`src/rtl/deser_pkg.sv`:
```
// Shared definitions for the deser16_rv serial word assembler:
// default word width, FSM state encoding and frame-length helper.
package deser_pkg;
  localparam int DESER_WIDTH = 16;

  typedef enum logic [0:0] {
    ST_IDLE  = 1'b0,
    ST_SHIFT = 1'b1
  } deser_state_e;

  function automatic int frame_len(input int width, input bit parity_en);
    return parity_en ? width + 1 : width;
  endfunction
endpackage

```
`src/rtl/deser16_rv_if.sv`:
```
// Valid/ready word port between the deserializer and the parallel data register.
interface deser16_rv_if #(
  parameter int WIDTH = 16
);
  logic [WIDTH-1:0] d_out;
  logic             d_valid;
  logic             d_ready;

  modport master (output d_out, output d_valid, input d_ready);
  modport slave  (input d_out, input d_valid, output d_ready);
endinterface

```
`src/rtl/deser_bit_cnt.sv`:
```
// Frame bit counter: counts strobes up to FRAME-1 and wraps; clr realigns the frame.
module deser_bit_cnt #(
  parameter int FRAME = 16,
  parameter int CW    = $clog2(FRAME + 1)
) (
  input  logic          clk,
  input  logic          reset,
  input  logic          clr,
  input  logic          inc,
  output logic [CW-1:0] cnt,
  output logic          last
);
  // A realign always wins, so the final bit of a frame never completes alongside clr.
  assign last = inc && !clr && (cnt == CW'(FRAME - 1));

  always_ff @(posedge clk) begin
    if (reset) begin
      cnt <= '0;
    end else if (clr) begin
      cnt <= inc ? CW'(1) : '0;
    end else if (inc) begin
      cnt <= last ? '0 : cnt + CW'(1);
    end
  end
endmodule

```
`src/rtl/deser16_rv.sv`:
```
// Serial-to-parallel word assembler with single-entry valid/ready output buffer.
// Optional even-parity frame check is enabled with `define DESER16_PARITY_EN.
module deser16_rv
  import deser_pkg::*;
#(
  parameter int WIDTH     = DESER_WIDTH,
  parameter bit MSB_FIRST = 1'b1
) (
  input  logic clk,
  input  logic reset,
  input  logic s_bit,
  input  logic s_valid,
  input  logic s_sync,
  deser16_rv_if.master dq,
  output logic busy,
  output logic overrun
`ifdef DESER16_PARITY_EN
  ,
  output logic parity_err
`endif
);
`ifdef DESER16_PARITY_EN
  localparam bit PAR_EN = 1'b1;
`else
  localparam bit PAR_EN = 1'b0;
`endif
  localparam int FRAME = frame_len(WIDTH, PAR_EN);
  localparam int CW    = $clog2(FRAME + 1);

  localparam logic [0:0] IDLE  = ST_IDLE;
  localparam logic [0:0] SHIFT = ST_SHIFT;

  logic [0:0]       state, state_n;
  logic [CW-1:0]    cnt;
  logic             last;
  logic             data_bit;
  logic             par_ok;
  logic             accept;
  logic             load;
  logic [WIDTH-1:0] sr, sr_n, word;
  logic [WIDTH-1:0] d_out_q;
  logic             d_valid_q;

  deser_bit_cnt #(.FRAME(FRAME), .CW(CW)) u_cnt (
    .clk   (clk),
    .reset (reset),
    .clr   (s_sync),
    .inc   (s_valid),
    .cnt   (cnt),
    .last  (last)
  );

  always_comb begin
    state_n = state;
    case (state)
      IDLE:    if (s_valid) state_n = SHIFT;
      SHIFT: begin
        if (s_valid)     state_n = last ? IDLE : SHIFT;
        else if (s_sync) state_n = IDLE;
      end
      default: state_n = IDLE;
    endcase
  end

  assign sr_n = MSB_FIRST ? {sr[WIDTH-2:0], s_bit} : {s_bit, sr[WIDTH-1:1]};

  // The trailing parity bit must not disturb the assembled data bits.
  assign data_bit = PAR_EN ? (s_sync || cnt != CW'(WIDTH)) : 1'b1;
  assign word     = PAR_EN ? sr : sr_n;

`ifdef DESER16_PARITY_EN
  logic par_acc;
  assign par_ok = ~(par_acc ^ s_bit);

  always_ff @(posedge clk) begin
    if (reset) begin
      par_acc    <= 1'b0;
      parity_err <= 1'b0;
    end else begin
      if (s_valid) par_acc <= (s_sync || cnt == '0) ? s_bit : par_acc ^ s_bit;
      parity_err <= last && !par_ok;
    end
  end
`else
  assign par_ok = 1'b1;
`endif

  assign accept = last && par_ok;
  assign load   = accept && (!d_valid_q || dq.d_ready);

  always_ff @(posedge clk) begin
    if (reset) begin
      state     <= IDLE;
      sr        <= '0;
      d_out_q   <= '0;
      d_valid_q <= 1'b0;
      overrun   <= 1'b0;
    end else begin
      state <= state_n;
      if (s_valid && data_bit) sr <= sr_n;
      if (load) d_out_q <= word;
      d_valid_q <= load || (d_valid_q && !dq.d_ready);
      if (accept && d_valid_q && !dq.d_ready) overrun <= 1'b1;
    end
  end

  assign busy       = (state == SHIFT);
  assign dq.d_out   = d_out_q;
  assign dq.d_valid = d_valid_q;
endmodule

```
`src/flat_wrapper.sv`:
```
// flat-port wrapper written by rule: the top's interface ports become plain ports
module deser16_rv_flat import deser_pkg::*;
#(
  parameter int WIDTH     = DESER_WIDTH,
  parameter bit MSB_FIRST = 1'b1
)
  (clk, reset, s_bit, s_valid, s_sync, busy, overrun, dq_d_out, dq_d_valid, dq_d_ready);
  deser16_rv_if #(.WIDTH(WIDTH)) dq_i ();
  input  logic clk;
  input  logic reset;
  input  logic s_bit;
  input  logic s_valid;
  input  logic s_sync;
  output logic busy;
  output logic overrun;
  output wire logic [$bits(dq_i.d_out)-1:0] dq_d_out;
  output wire logic [$bits(dq_i.d_valid)-1:0] dq_d_valid;
  input wire logic [$bits(dq_i.d_ready)-1:0] dq_d_ready;
  assign dq_d_out = dq_i.d_out;
  assign dq_d_valid = dq_i.d_valid;
  assign dq_i.d_ready = dq_d_ready;
  deser16_rv #(.WIDTH(WIDTH), .MSB_FIRST(MSB_FIRST)) u_core (.clk(clk), .reset(reset), .s_bit(s_bit), .s_valid(s_valid), .s_sync(s_sync), .dq(dq_i), .busy(busy), .overrun(overrun));
endmodule
```
`config.mk`:
```
export PLATFORM = ihp-sg13g2
export DESIGN_NAME = deser16_rv_flat
export DESIGN_NICKNAME = d
export VERILOG_FILES = /design/src/rtl/deser_pkg.sv /design/src/rtl/deser16_rv_if.sv /design/src/rtl/deser_bit_cnt.sv /design/src/rtl/deser16_rv.sv /design/src/flat_wrapper.sv
export SDC_FILE = /design/constraint.sdc
export NUM_CORES = 1
export LEC_CHECK = 0
export BUFFER_PORTS_ARGS = -buffer_cell sg13g2_buf_1
export CAP_MARGIN = 20
export CORE_MARGIN = 20
export CORE_UTILIZATION = 30
export DETAILED_ROUTE_END_ITERATION = 7
export SLEW_MARGIN = 5
export SYNTH_ARGS = -nofsm -noshare
export SYNTH_HDL_FRONTEND = slang
export SYNTH_HIERARCHICAL = 1
export SYNTH_SLANG_ARGS = --single-unit
```
`constraint.sdc`:
```
create_clock -name clk -period 1.48 [get_ports clk]
set_input_delay 0 -clock clk [delete_from_list [all_inputs] [get_ports clk]]
set_output_delay 0 -clock clk [all_outputs]
set_load 0.02 [all_outputs]
```
==> flow_summary.toml, run 1 <==
[timing]
slew_viol_final = 0
setup_viol = 0
max_slew_margin_pct = 93.3
drv_fanout = 0
fmax_mhz = 789
hold_violations = 0
rsz0062_at_grt = "no"
tns_ns = 0
fin_crit_sh_pct = 85.6
fin_skew_ns = 0.00467
worstMarginPinSlew_ns = 0.167
period_minus_slack_ns = 1.27

[pwr]
power_frac_comb_pct = 2.9
powerDensity_nw_per_um2 = 518
total_power_w = 0.00195
p_clk_share_pct = 23.4
seqPwrFrac_pct = 73.6
leakagePower_nw = 407
p_switching_w = 0.000271
internal_power_w = 0.00168
swShare_pct = 13.9
vdd_ir_drop_max_uv = 6170

[setup_path]
crit_path_max_incr_delay_ns = 0.20
worst-setup-path-type = "reg2reg"
arrival_ns = 1.36
crit_fanout = 8
start_kind = "flop"
cp_common_cell = "buf_1"
worstSetupEndpointType = "flop"
critical_path_required_ns = 1.58
path_cells = "and2_1, nand4_1, nor3_1, buf_1, buf_1, nand3_1, a21oi_1"
cpMaxStageDelayCell = "dfrbpq_1"

[routing]
firstDrtPassIters = 4
routed_via_density = 5.19
drtIter0Drc = 50
drtAntennaViolNets = 0
drc = 0
via_count = 1312
wl_per_cell_um = 19.8
wl_um = 5000

[grt]
gr-usage-metal3_pct = 5.71
grt_usage_pct = 3.73
grt_overflow = 0
grt_use_metal2_pct = 9.68
grt_antenna_before_repair = 0
grt_pass1_wl_um = 8210
grt_use_metal4_pct = 0
grt_pass1_vias = 1421
grt_max_degree = 9
grt_most_used_layer = "Metal2"

[synthesis]
syn-mean-instance-area_um2 = 18.6
synthCells = 174
ys_seq_area_share_pct = 59.2
synth_top_area_cell = "dfrbpq_1"
yosys_warnings = 5
synth-main-ff-cell = "dfrbpq_1"
synth.most_common_cell = "dfrbpq_1"
ys_seq_elements = 39
synth_area_um2 = 3230
netlist.area_leader.share_pct = 59.2
ys_top_cells_by_area = "dfrbpq_1, a21oi_1, nand3_1"
synth_cell_types = 21
synth_common_cells = "dfrbpq_1, a21oi_1, nand3_1"

[floorplan]
tap_cells = 0
die_area_um2 = 20700
dieHeight_um = 144
pin_count = 25
die_x_um = 144
core_area_um2 = 10100
num_rows = 26
initial_utilization_pct = 31.8

[cts]
clk_path_buf_depth = 2
insertion_delay_ns = 0.23
cts_made_buffers = 9
cts-root-buf = "buf_4"
h-tree-depth = 3
path_clk_slew_ns = 0.04
clock-sinks = 39
cts_tree = "built"
postCtsSetupBuffers = 0

[place]
place_congestion = 0.472
portBuffers = 24
dpl.hpwl_um = 3870
placed_area_um2 = 3590

[finish]
fillers = 667
nNetsFinal = 260
seqCellArea_um2 = 1910
diodes = 0
area_growth_pct = 16.5
multi_input_area_um2 = 1070
drive_gt1_share_pct = 4.35
final_area_um2 = 3760

[job]
maxCapViolations = 0

[hold_path]
min_path_type = "in2reg"

[status]
outcome = "complete, no violations"
-- critical path: cells and delay by family (launching register included) --
kind | cells | cell delay, ns
DFF | 1 | 0.20
buffers and inverters | 2 | 0.35
AOI/OAI and AO/OA | 1 | 0.09
and+or+nand+nor | 4 | 0.50
-- layout make-up --
cell class	instances	share of cell area [%]
tie cells	39	7.53
inverters	1	0.289
flip-flops and latches	39	50.8
repair buffers	46	9.36
clock buffers	9	3.47
clock inverters	1	0.145
multi-input cells	118	28.4
-- repair_timing --
item / 4_1_cts / 5_1_grt
gates resized for setup: 0 / 0
endpoints found under the hold margin: 3 / 0
hold buffers: 2 / 0
-- sequential cells by signal, indices dropped and copies added (netlist names) --
name / flops
u_core/dq.d_valid: 1
u_core/dq.d_out: 16
u_core/u_cnt/cnt: 5
u_core/sr: 15
u_core/busy: 1
u_core/overrun: 1
-- path summary, 6_finish.rpt --
| check | start | end | slack [ns] | cells past startpoint |
|---|---|---|---|---|
| max | u_core/u_cnt/cnt[0] | u_core/dq.d_out[5] | 0.21 | 7 |
| min | dq_d_ready | u_core/dq.d_valid | 0.04 | 3 |
| max reg2reg | u_core/u_cnt/cnt[0] | u_core/dq.d_out[5] | 0.21 | 7 |
| min reg2reg | u_core/overrun | u_core/overrun | 0.28 | 2 |
-- routing by layer --
layer | wire, um | up-vias
Metal4 | 9 | 0
Metal2 | 2760 | 565
Metal5 | 0 | -
Metal1 | - | 744
Metal3 | 2240 | 3
-- cell usage in the layout, fill, tap and decap left out, types with 2 or more instances in the layout --
| cell type | Yosys | routed |
|---|---|---|
| buf_1 | 6 | 44 |
| dfrbpq_1 | 39 | 39 |
| tiehi | 2 | 39 |
| a21oi_1 | 33 | 33 |
| nand3_1 | 18 | 18 |
| o21ai_1 | 17 | 17 |
| nand2b_1 | 16 | 16 |
| nand2_1 | 15 | 15 |
| buf_4 | 0 | 9 |
| nor2_1 | 4 | 4 |
| and2_1 | 4 | 4 |
| xnor2_1 | 3 | 3 |
| dlygate4sd3_1 | 0 | 2 |
| nor2b_1 | 2 | 2 |
| nand4_1 | 2 | 2 |
-- per-stage QoR --
stage               setup slack, ns  cells  hold slack [ns]  utilization [%]
global placement              0.278    241            0.174             35.4
detailed placement            0.222    241            0.178             35.4
global route                 0.0932    253           0.0587             37.1
CTS                           0.207    253           0.0405             37.1
finish                        0.213    253           0.0442             37.1
floorplan                     0.396    211           0.0559                -
-- power groups by stage --
| stage | Clock [W] | Sequential, W | Combinational [W] |
|---|---|---|---|
| floorplan | 0 | 0.00145 | 0.0000373 |
| global placement | 0 | 0.00145 | 0.0000531 |
| detailed placement | 0 | 0.00145 | 0.0000532 |
| CTS | 0.000475 | 0.00143 | 0.0000567 |
| global route | 0.000509 | 0.00143 | 0.0000654 |
| finish | 0.000457 | 0.00143 | 0.0000573 |
-- logic make-up after synthesis --
group / count (synthesis) / synth area share [%]
simple gates: 64 / 17.2
compound gates: 50 / 14.0
flops: 39 / 59.2
buf+inv: 15 / 7.30
xor+xnor: 4 / 1.80
other cells: 2 / 0.449
(Power assumes the default switching activity.)
==> inputs of run 2 (changes only) <==
--- a/config.mk
+++ b/config.mk
@@ -5,11 +5,12 @@
 export SDC_FILE = /design/constraint.sdc
 export NUM_CORES = 1
 export LEC_CHECK = 0
-export BUFFER_PORTS_ARGS = -buffer_cell sg13g2_buf_1
 export CAP_MARGIN = 20
-export CORE_MARGIN = 20
+export CORE_MARGIN = 18
 export CORE_UTILIZATION = 30
+export CTS_CLUSTER_SIZE = 8
 export DETAILED_ROUTE_END_ITERATION = 7
+export DONT_BUFFER_PORTS = 1
 export SLEW_MARGIN = 5
 export SYNTH_ARGS = -nofsm -noshare
 export SYNTH_HDL_FRONTEND = slang
==> flow_summary.toml, run 2 (same netlist as run 1, synthesis figures left out) <==
[status]
outcome = "complete, no violations"

[floorplan]
initial_utilization_pct = 30.7
die_area_um2 = 19500
core_area_um2 = 10500
pin_count = 25
die_x_um = 140
num_rows = 27
tap_cells = 0
dieHeight_um = 140

[cts]
insertion_delay_ns = 0.23
path_clk_slew_ns = 0.04
postCtsSetupBuffers = 0
clk_path_buf_depth = 2
clock-sinks = 39
cts_made_buffers = 9
h-tree-depth = 3
cts-root-buf = "buf_4"
cts_tree = "built"

[place]
pre_cts_ws_ns = 0.196
place_congestion = 0.452
place_inst = 206
dpl.hpwl_um = 3450
portBuffers = 0

[timing]
hold_violations = 0
fin_crit_sh_pct = 87.0
tns_ns = 0
fin_skew_ns = 0.00420
fmax_mhz = 777
rsz0062_at_grt = "no"
period_minus_slack_ns = 1.29
slew_viol_final = 0
worstMarginPinSlew_ns = 0.271
drv_fanout = 0
setup_viol = 0
layout_setup_ws_ns = 0.192
max_slew_margin_pct = 89.2

[setup_path]
start_kind = "flop"
worstSetupEndpointType = "flop"
critical_path_required_ns = 1.58
arrival_ns = 1.39
worst-setup-path-type = "reg2reg"
crit_fanout = 8

[finish]
nNetsFinal = 242
largest_reg_flops = 16
drive_gt1_share_pct = 5.53
most-common-layout-cells = "dfrbpq_1, tiehi, a21oi_1"
area_growth_pct = 14.7
diodes = 0
fillers = 690
final_cells = 235

[routing]
wl_um = 5350
drtIter0Drc = 61
via_count = 1273
routed-wl-metal3_um = 2450
routed-wl-metal4_um = 64
routed_via_density = 5.42
metal2Wirelength_um = 2840
wl_per_cell_um = 22.8
drc = 0
firstDrtPassIters = 4
drtAntennaViolNets = 0

[pwr]
power_frac_comb_pct = 3.3
powerDensity_nw_per_um2 = 529
seqPwrFrac_pct = 73.3
p_clk_share_pct = 23.4
p_switching_w = 0.000275
swShare_pct = 14.0
leakagePower_nw = 438
vdd_ir_drop_max_uv = 3000
internal_power_w = 0.00168

[grt]
grt_pass1_wl_um = 8140
grt_pass1_vias = 1326
grt_max_degree = 37
grt_overflow = 0
grt_antenna_before_repair = 0
grt_usage_pct = 3.89

[hold_path]
min_path_type = "in2reg"

[job]
maxCapViolations = 0
[run 2: changes by cell type in the layout (fill, tap and decap cells not counted)]
cell           before  now
buf_1              44   18
buf_2               0    1
buf_8               0    1
dlygate4sd3_1       2    8
[run 2: final cells by class]
cell class                 count  area, um^2  share of cell area [%]
inverter                       1        10.9                   0.294
sequential                    39        1910                    51.6
multi-input combinational    118        1070                    28.9
clock inverter                 1        5.44                   0.147
timing repair buffer          28         294                    7.94
tie                           39         283                    7.64
clock buffer                   9         131                    3.53
[run 2: metal layers]
metal | share of wire (%) | GRT usage, % | up-vias
Metal1 | - | - | 708
Metal2 | 53 | 9.48 | 558
Metal3 | 46 | 6.31 | 7
Metal4 | 1.2 | 0.193 | 0
Metal5 | 0 | 0 | -
[run 2: repair_timing]
| action | 4_1_cts | 5_1_grt |
|---|---|---|
| hold buffers | 8 | 0 |
| resized for setup | 0 | 0 |
| endpoints found under the hold margin | 39 | 0 |
[run 2: through the flow]
stage               util, %  hold slack, ns  cell area [um^2]  total power, W
detailed placement     31.9          0.0818              3360         0.00148
global route           35.2          0.0544              3700         0.00202
finish                 35.2          0.0612              3700         0.00196
floorplan                 -          0.0559              3500         0.00149
CTS                    34.4          0.0551              3620         0.00197
global placement       31.9          0.0784              3360         0.00148
[run 2: final timing paths]
path	start	endpoint	slack, ns	depth (start not counted)
worst min register to register	u_core/u_cnt/cnt[4]	u_core/u_cnt/cnt[4]	0.28	1
worst max-delay path	u_core/u_cnt/cnt[0]	u_core/dq.d_out[3]	0.19	7
worst min-delay path	dq_d_ready	u_core/dq.d_out[15]	0.06	3
worst max register to register	u_core/u_cnt/cnt[0]	u_core/dq.d_out[3]	0.19	7
[run 2: power by group through the flow]
| stage | sequential (W) | combinational, W | clock, W |
|---|---|---|---|
| global route | 0.00143 | 0.0000742 | 0.000514 |
| global placement | 0.00145 | 0.0000262 | 0 |
| finish | 0.00144 | 0.0000652 | 0.000459 |
| detailed placement | 0.00145 | 0.0000264 | 0 |
| floorplan | 0.00145 | 0.0000373 | 0 |
| CTS | 0.00144 | 0.0000589 | 0.000473 |
[run 2: critical path, stage by stage (launching register included)]
cell and delay, ns:
dfrbpq_1 0.21, and2_1 0.10, nand4_1 0.14, nor3_1 0.25
inv_4 0.10, buf_1 0.15, o21ai_1 0.14, a21oi_1 0.08
==> inputs of run 3 (changes only) <==
--- a/config.mk
+++ b/config.mk
@@ -11,7 +11,6 @@
 export CTS_CLUSTER_SIZE = 8
 export DETAILED_ROUTE_END_ITERATION = 7
 export DONT_BUFFER_PORTS = 1
-export SLEW_MARGIN = 5
 export SYNTH_ARGS = -nofsm -noshare
 export SYNTH_HDL_FRONTEND = slang
 export SYNTH_HIERARCHICAL = 1
==> constraint.sdc (replaced) <==
create_clock -name clk -period 1.48 [get_ports clk]
set_input_delay 0.074 -clock clk [delete_from_list [all_inputs] [get_ports clk]]
set_output_delay 0.074 -clock clk [all_outputs]
set_load 0.02 [all_outputs]
==> flow_summary.toml, run 3 (same netlist as run 1, synthesis figures left out) <==
[status]
outcome = "complete, no violations"

[cts]
path_clk_slew_ns = 0.04
clk_path_buf_depth = 2
postCtsSetupBuffers = 0
h-tree-depth = 3
cts_resized = 0
cts_made_buffers = 9
clock-sinks = 39
cts-root-buf = "buf_4"
insertion_delay_ns = 0.23
cts_tree = "built"

[place]
placed_area_um2 = 3360
dpl.hpwl_um = 3450
place_congestion = 0.452
portBuffers = 0

[setup_path]
r2r-start = "u_core/u_cnt/cnt[0]"
worstSetupEndpointType = "flop"
crit_path_max_incr_delay_ns = 0.26
path_cells = "and2_1, nand4_1, nor3_1, inv_4, buf_1, o21ai_1, a21oi_1"
r2r_cells = 7
start_kind = "flop"
critical_path.top_delay_family = "simple AND/OR/NAND/NOR gates"
critPathLaunch = "u_core/u_cnt/cnt[0]"
cp_num_buf_inv = 2
arrival_ns = 1.42
rrSetupSlack_ns = 0.17
r2r-end = "u_core/dq.d_out[3]"
worst-setup-path-type = "reg2reg"
crit_fanout = 8
cpMaxStageDelayCell = "nor3_1"
critical_path_required_ns = 1.58

[pwr]
vdd_ir_drop_max_uv = 3300
leakagePower_nw = 439
powerDensity_nw_per_um2 = 532

[timing]
setup_viol = 0
drv_fanout = 0
worstMarginPinSlew_ns = 0.276
tns_ns = 0
fin_crit_sh_pct = 88.8
slew_viol_final = 0
hold_violations = 0
period_minus_slack_ns = 1.31
rsz0062_at_grt = "no"
max_slew_margin_pct = 89.0
fmax_mhz = 761
fin_skew_ns = 0.00429

[routing]
routed_via_density = 5.66
wl_per_cell_um = 23.7
wl_um = 5510
drc = 0
via_count = 1312
metal2Wirelength_um = 2880
drtIter0Drc = 59
dr.max_layer_used = "Metal4"
drtAntennaViolNets = 0
firstDrtPassIters = 6
routed-wl-metal3_um = 2560
routed-wl-metal4_um = 77

[hold_path]
hold_path_end = "u_core/busy"
hold_start = "s_valid"
min_path_type = "in2reg"
hold_depth = 3

[floorplan]
initial_utilization_pct = 30.7
die_area_um2 = 19500
die_x_um = 140
pin_count = 25
num_rows = 27
core_area_um2 = 10500
tap_cells = 0
dieHeight_um = 140

[finish]
area_growth_pct = 14.0
nNetsFinal = 239
fillers = 687
final_area_um2 = 3680
most-common-layout-cells = "dfrbpq_1, tiehi, a21oi_1"
largest_reg_flops = 16
diodes = 0
post-route-util_pct = 35.0
seqCellArea_um2 = 1910
drive_gt1_share_pct = 5.60
multi_input_area_um2 = 1070

[grt]
grt_pass1_wl_um = 8420
grt_antenna_before_repair = 0
grt_pass1_vias = 1332
grt_usage_pct = 4.05
grt_overflow = 0
grt_max_degree = 36

[job]
maxCapViolations = 0
[run 3: worst max-delay path by stage]
stage,depth (start not counted),endpoint,slack [ns]
floorplan,8,u_core/dq.d_out[10],0.40
global placement,7,u_core/dq.d_out[3],0.25
detailed placement,7,u_core/dq.d_out[3],0.20
CTS,7,u_core/dq.d_out[3],0.14
global route,7,u_core/dq.d_out[4],0.06
finish,7,u_core/dq.d_out[3],0.17
[run 3: report_power, final]
group	switching (W)	internal, W	total, W
Sequential	0.00000507	0.00143	0.00144
Clock	0.000235	0.000225	0.000460
Combinational	0.0000358	0.0000284	0.0000642
[run 3: worst reg2reg max path, delay by kind of cell (launching register included)]
| family | cells | stage delay [ns] |
|---|---|---|
| AO/OA/AOI/OAI | 2 | 0.22 |
| AND/OR/NAND/NOR | 3 | 0.52 |
| buffers and inverters | 2 | 0.25 |
| flip-flops | 1 | 0.21 |
[run 3: repair_timing]
action / in CTS / in global routing
hold buffers: 8 / 0
hold endpoints to repair: 37 / 0
setup endpoints to repair: 0 / 0
[run 3: layout make-up]
cell class | count | area share [%]
clock inverter | 1 | 0.148
tie | 39 | 7.69
inverter | 1 | 0.296
timing repair buffer | 25 | 7.39
multi-input combinational | 118 | 29.0
clock buffer | 9 | 3.55
sequential | 39 | 51.9
[run 3: per-stage QoR]
stage	std cells	hold WS (ns)	setup WS (ns)	total power (W)
floorplan	211	0.130	0.396	0.00149
global placement	206	0.152	0.254	0.00148
detailed placement	206	0.156	0.196	0.00148
CTS	224	0.00566	0.139	0.00197
global route	232	0.00710	0.0560	0.00202
finish	232	0.0116	0.166	0.00196
[run 3: per-layer routing]
metal	track usage, %	vias to the layer above
Metal2	9.91	595
Metal4	0.0482	0
Metal5	0	-
Metal3	6.65	17
Metal1	-	700
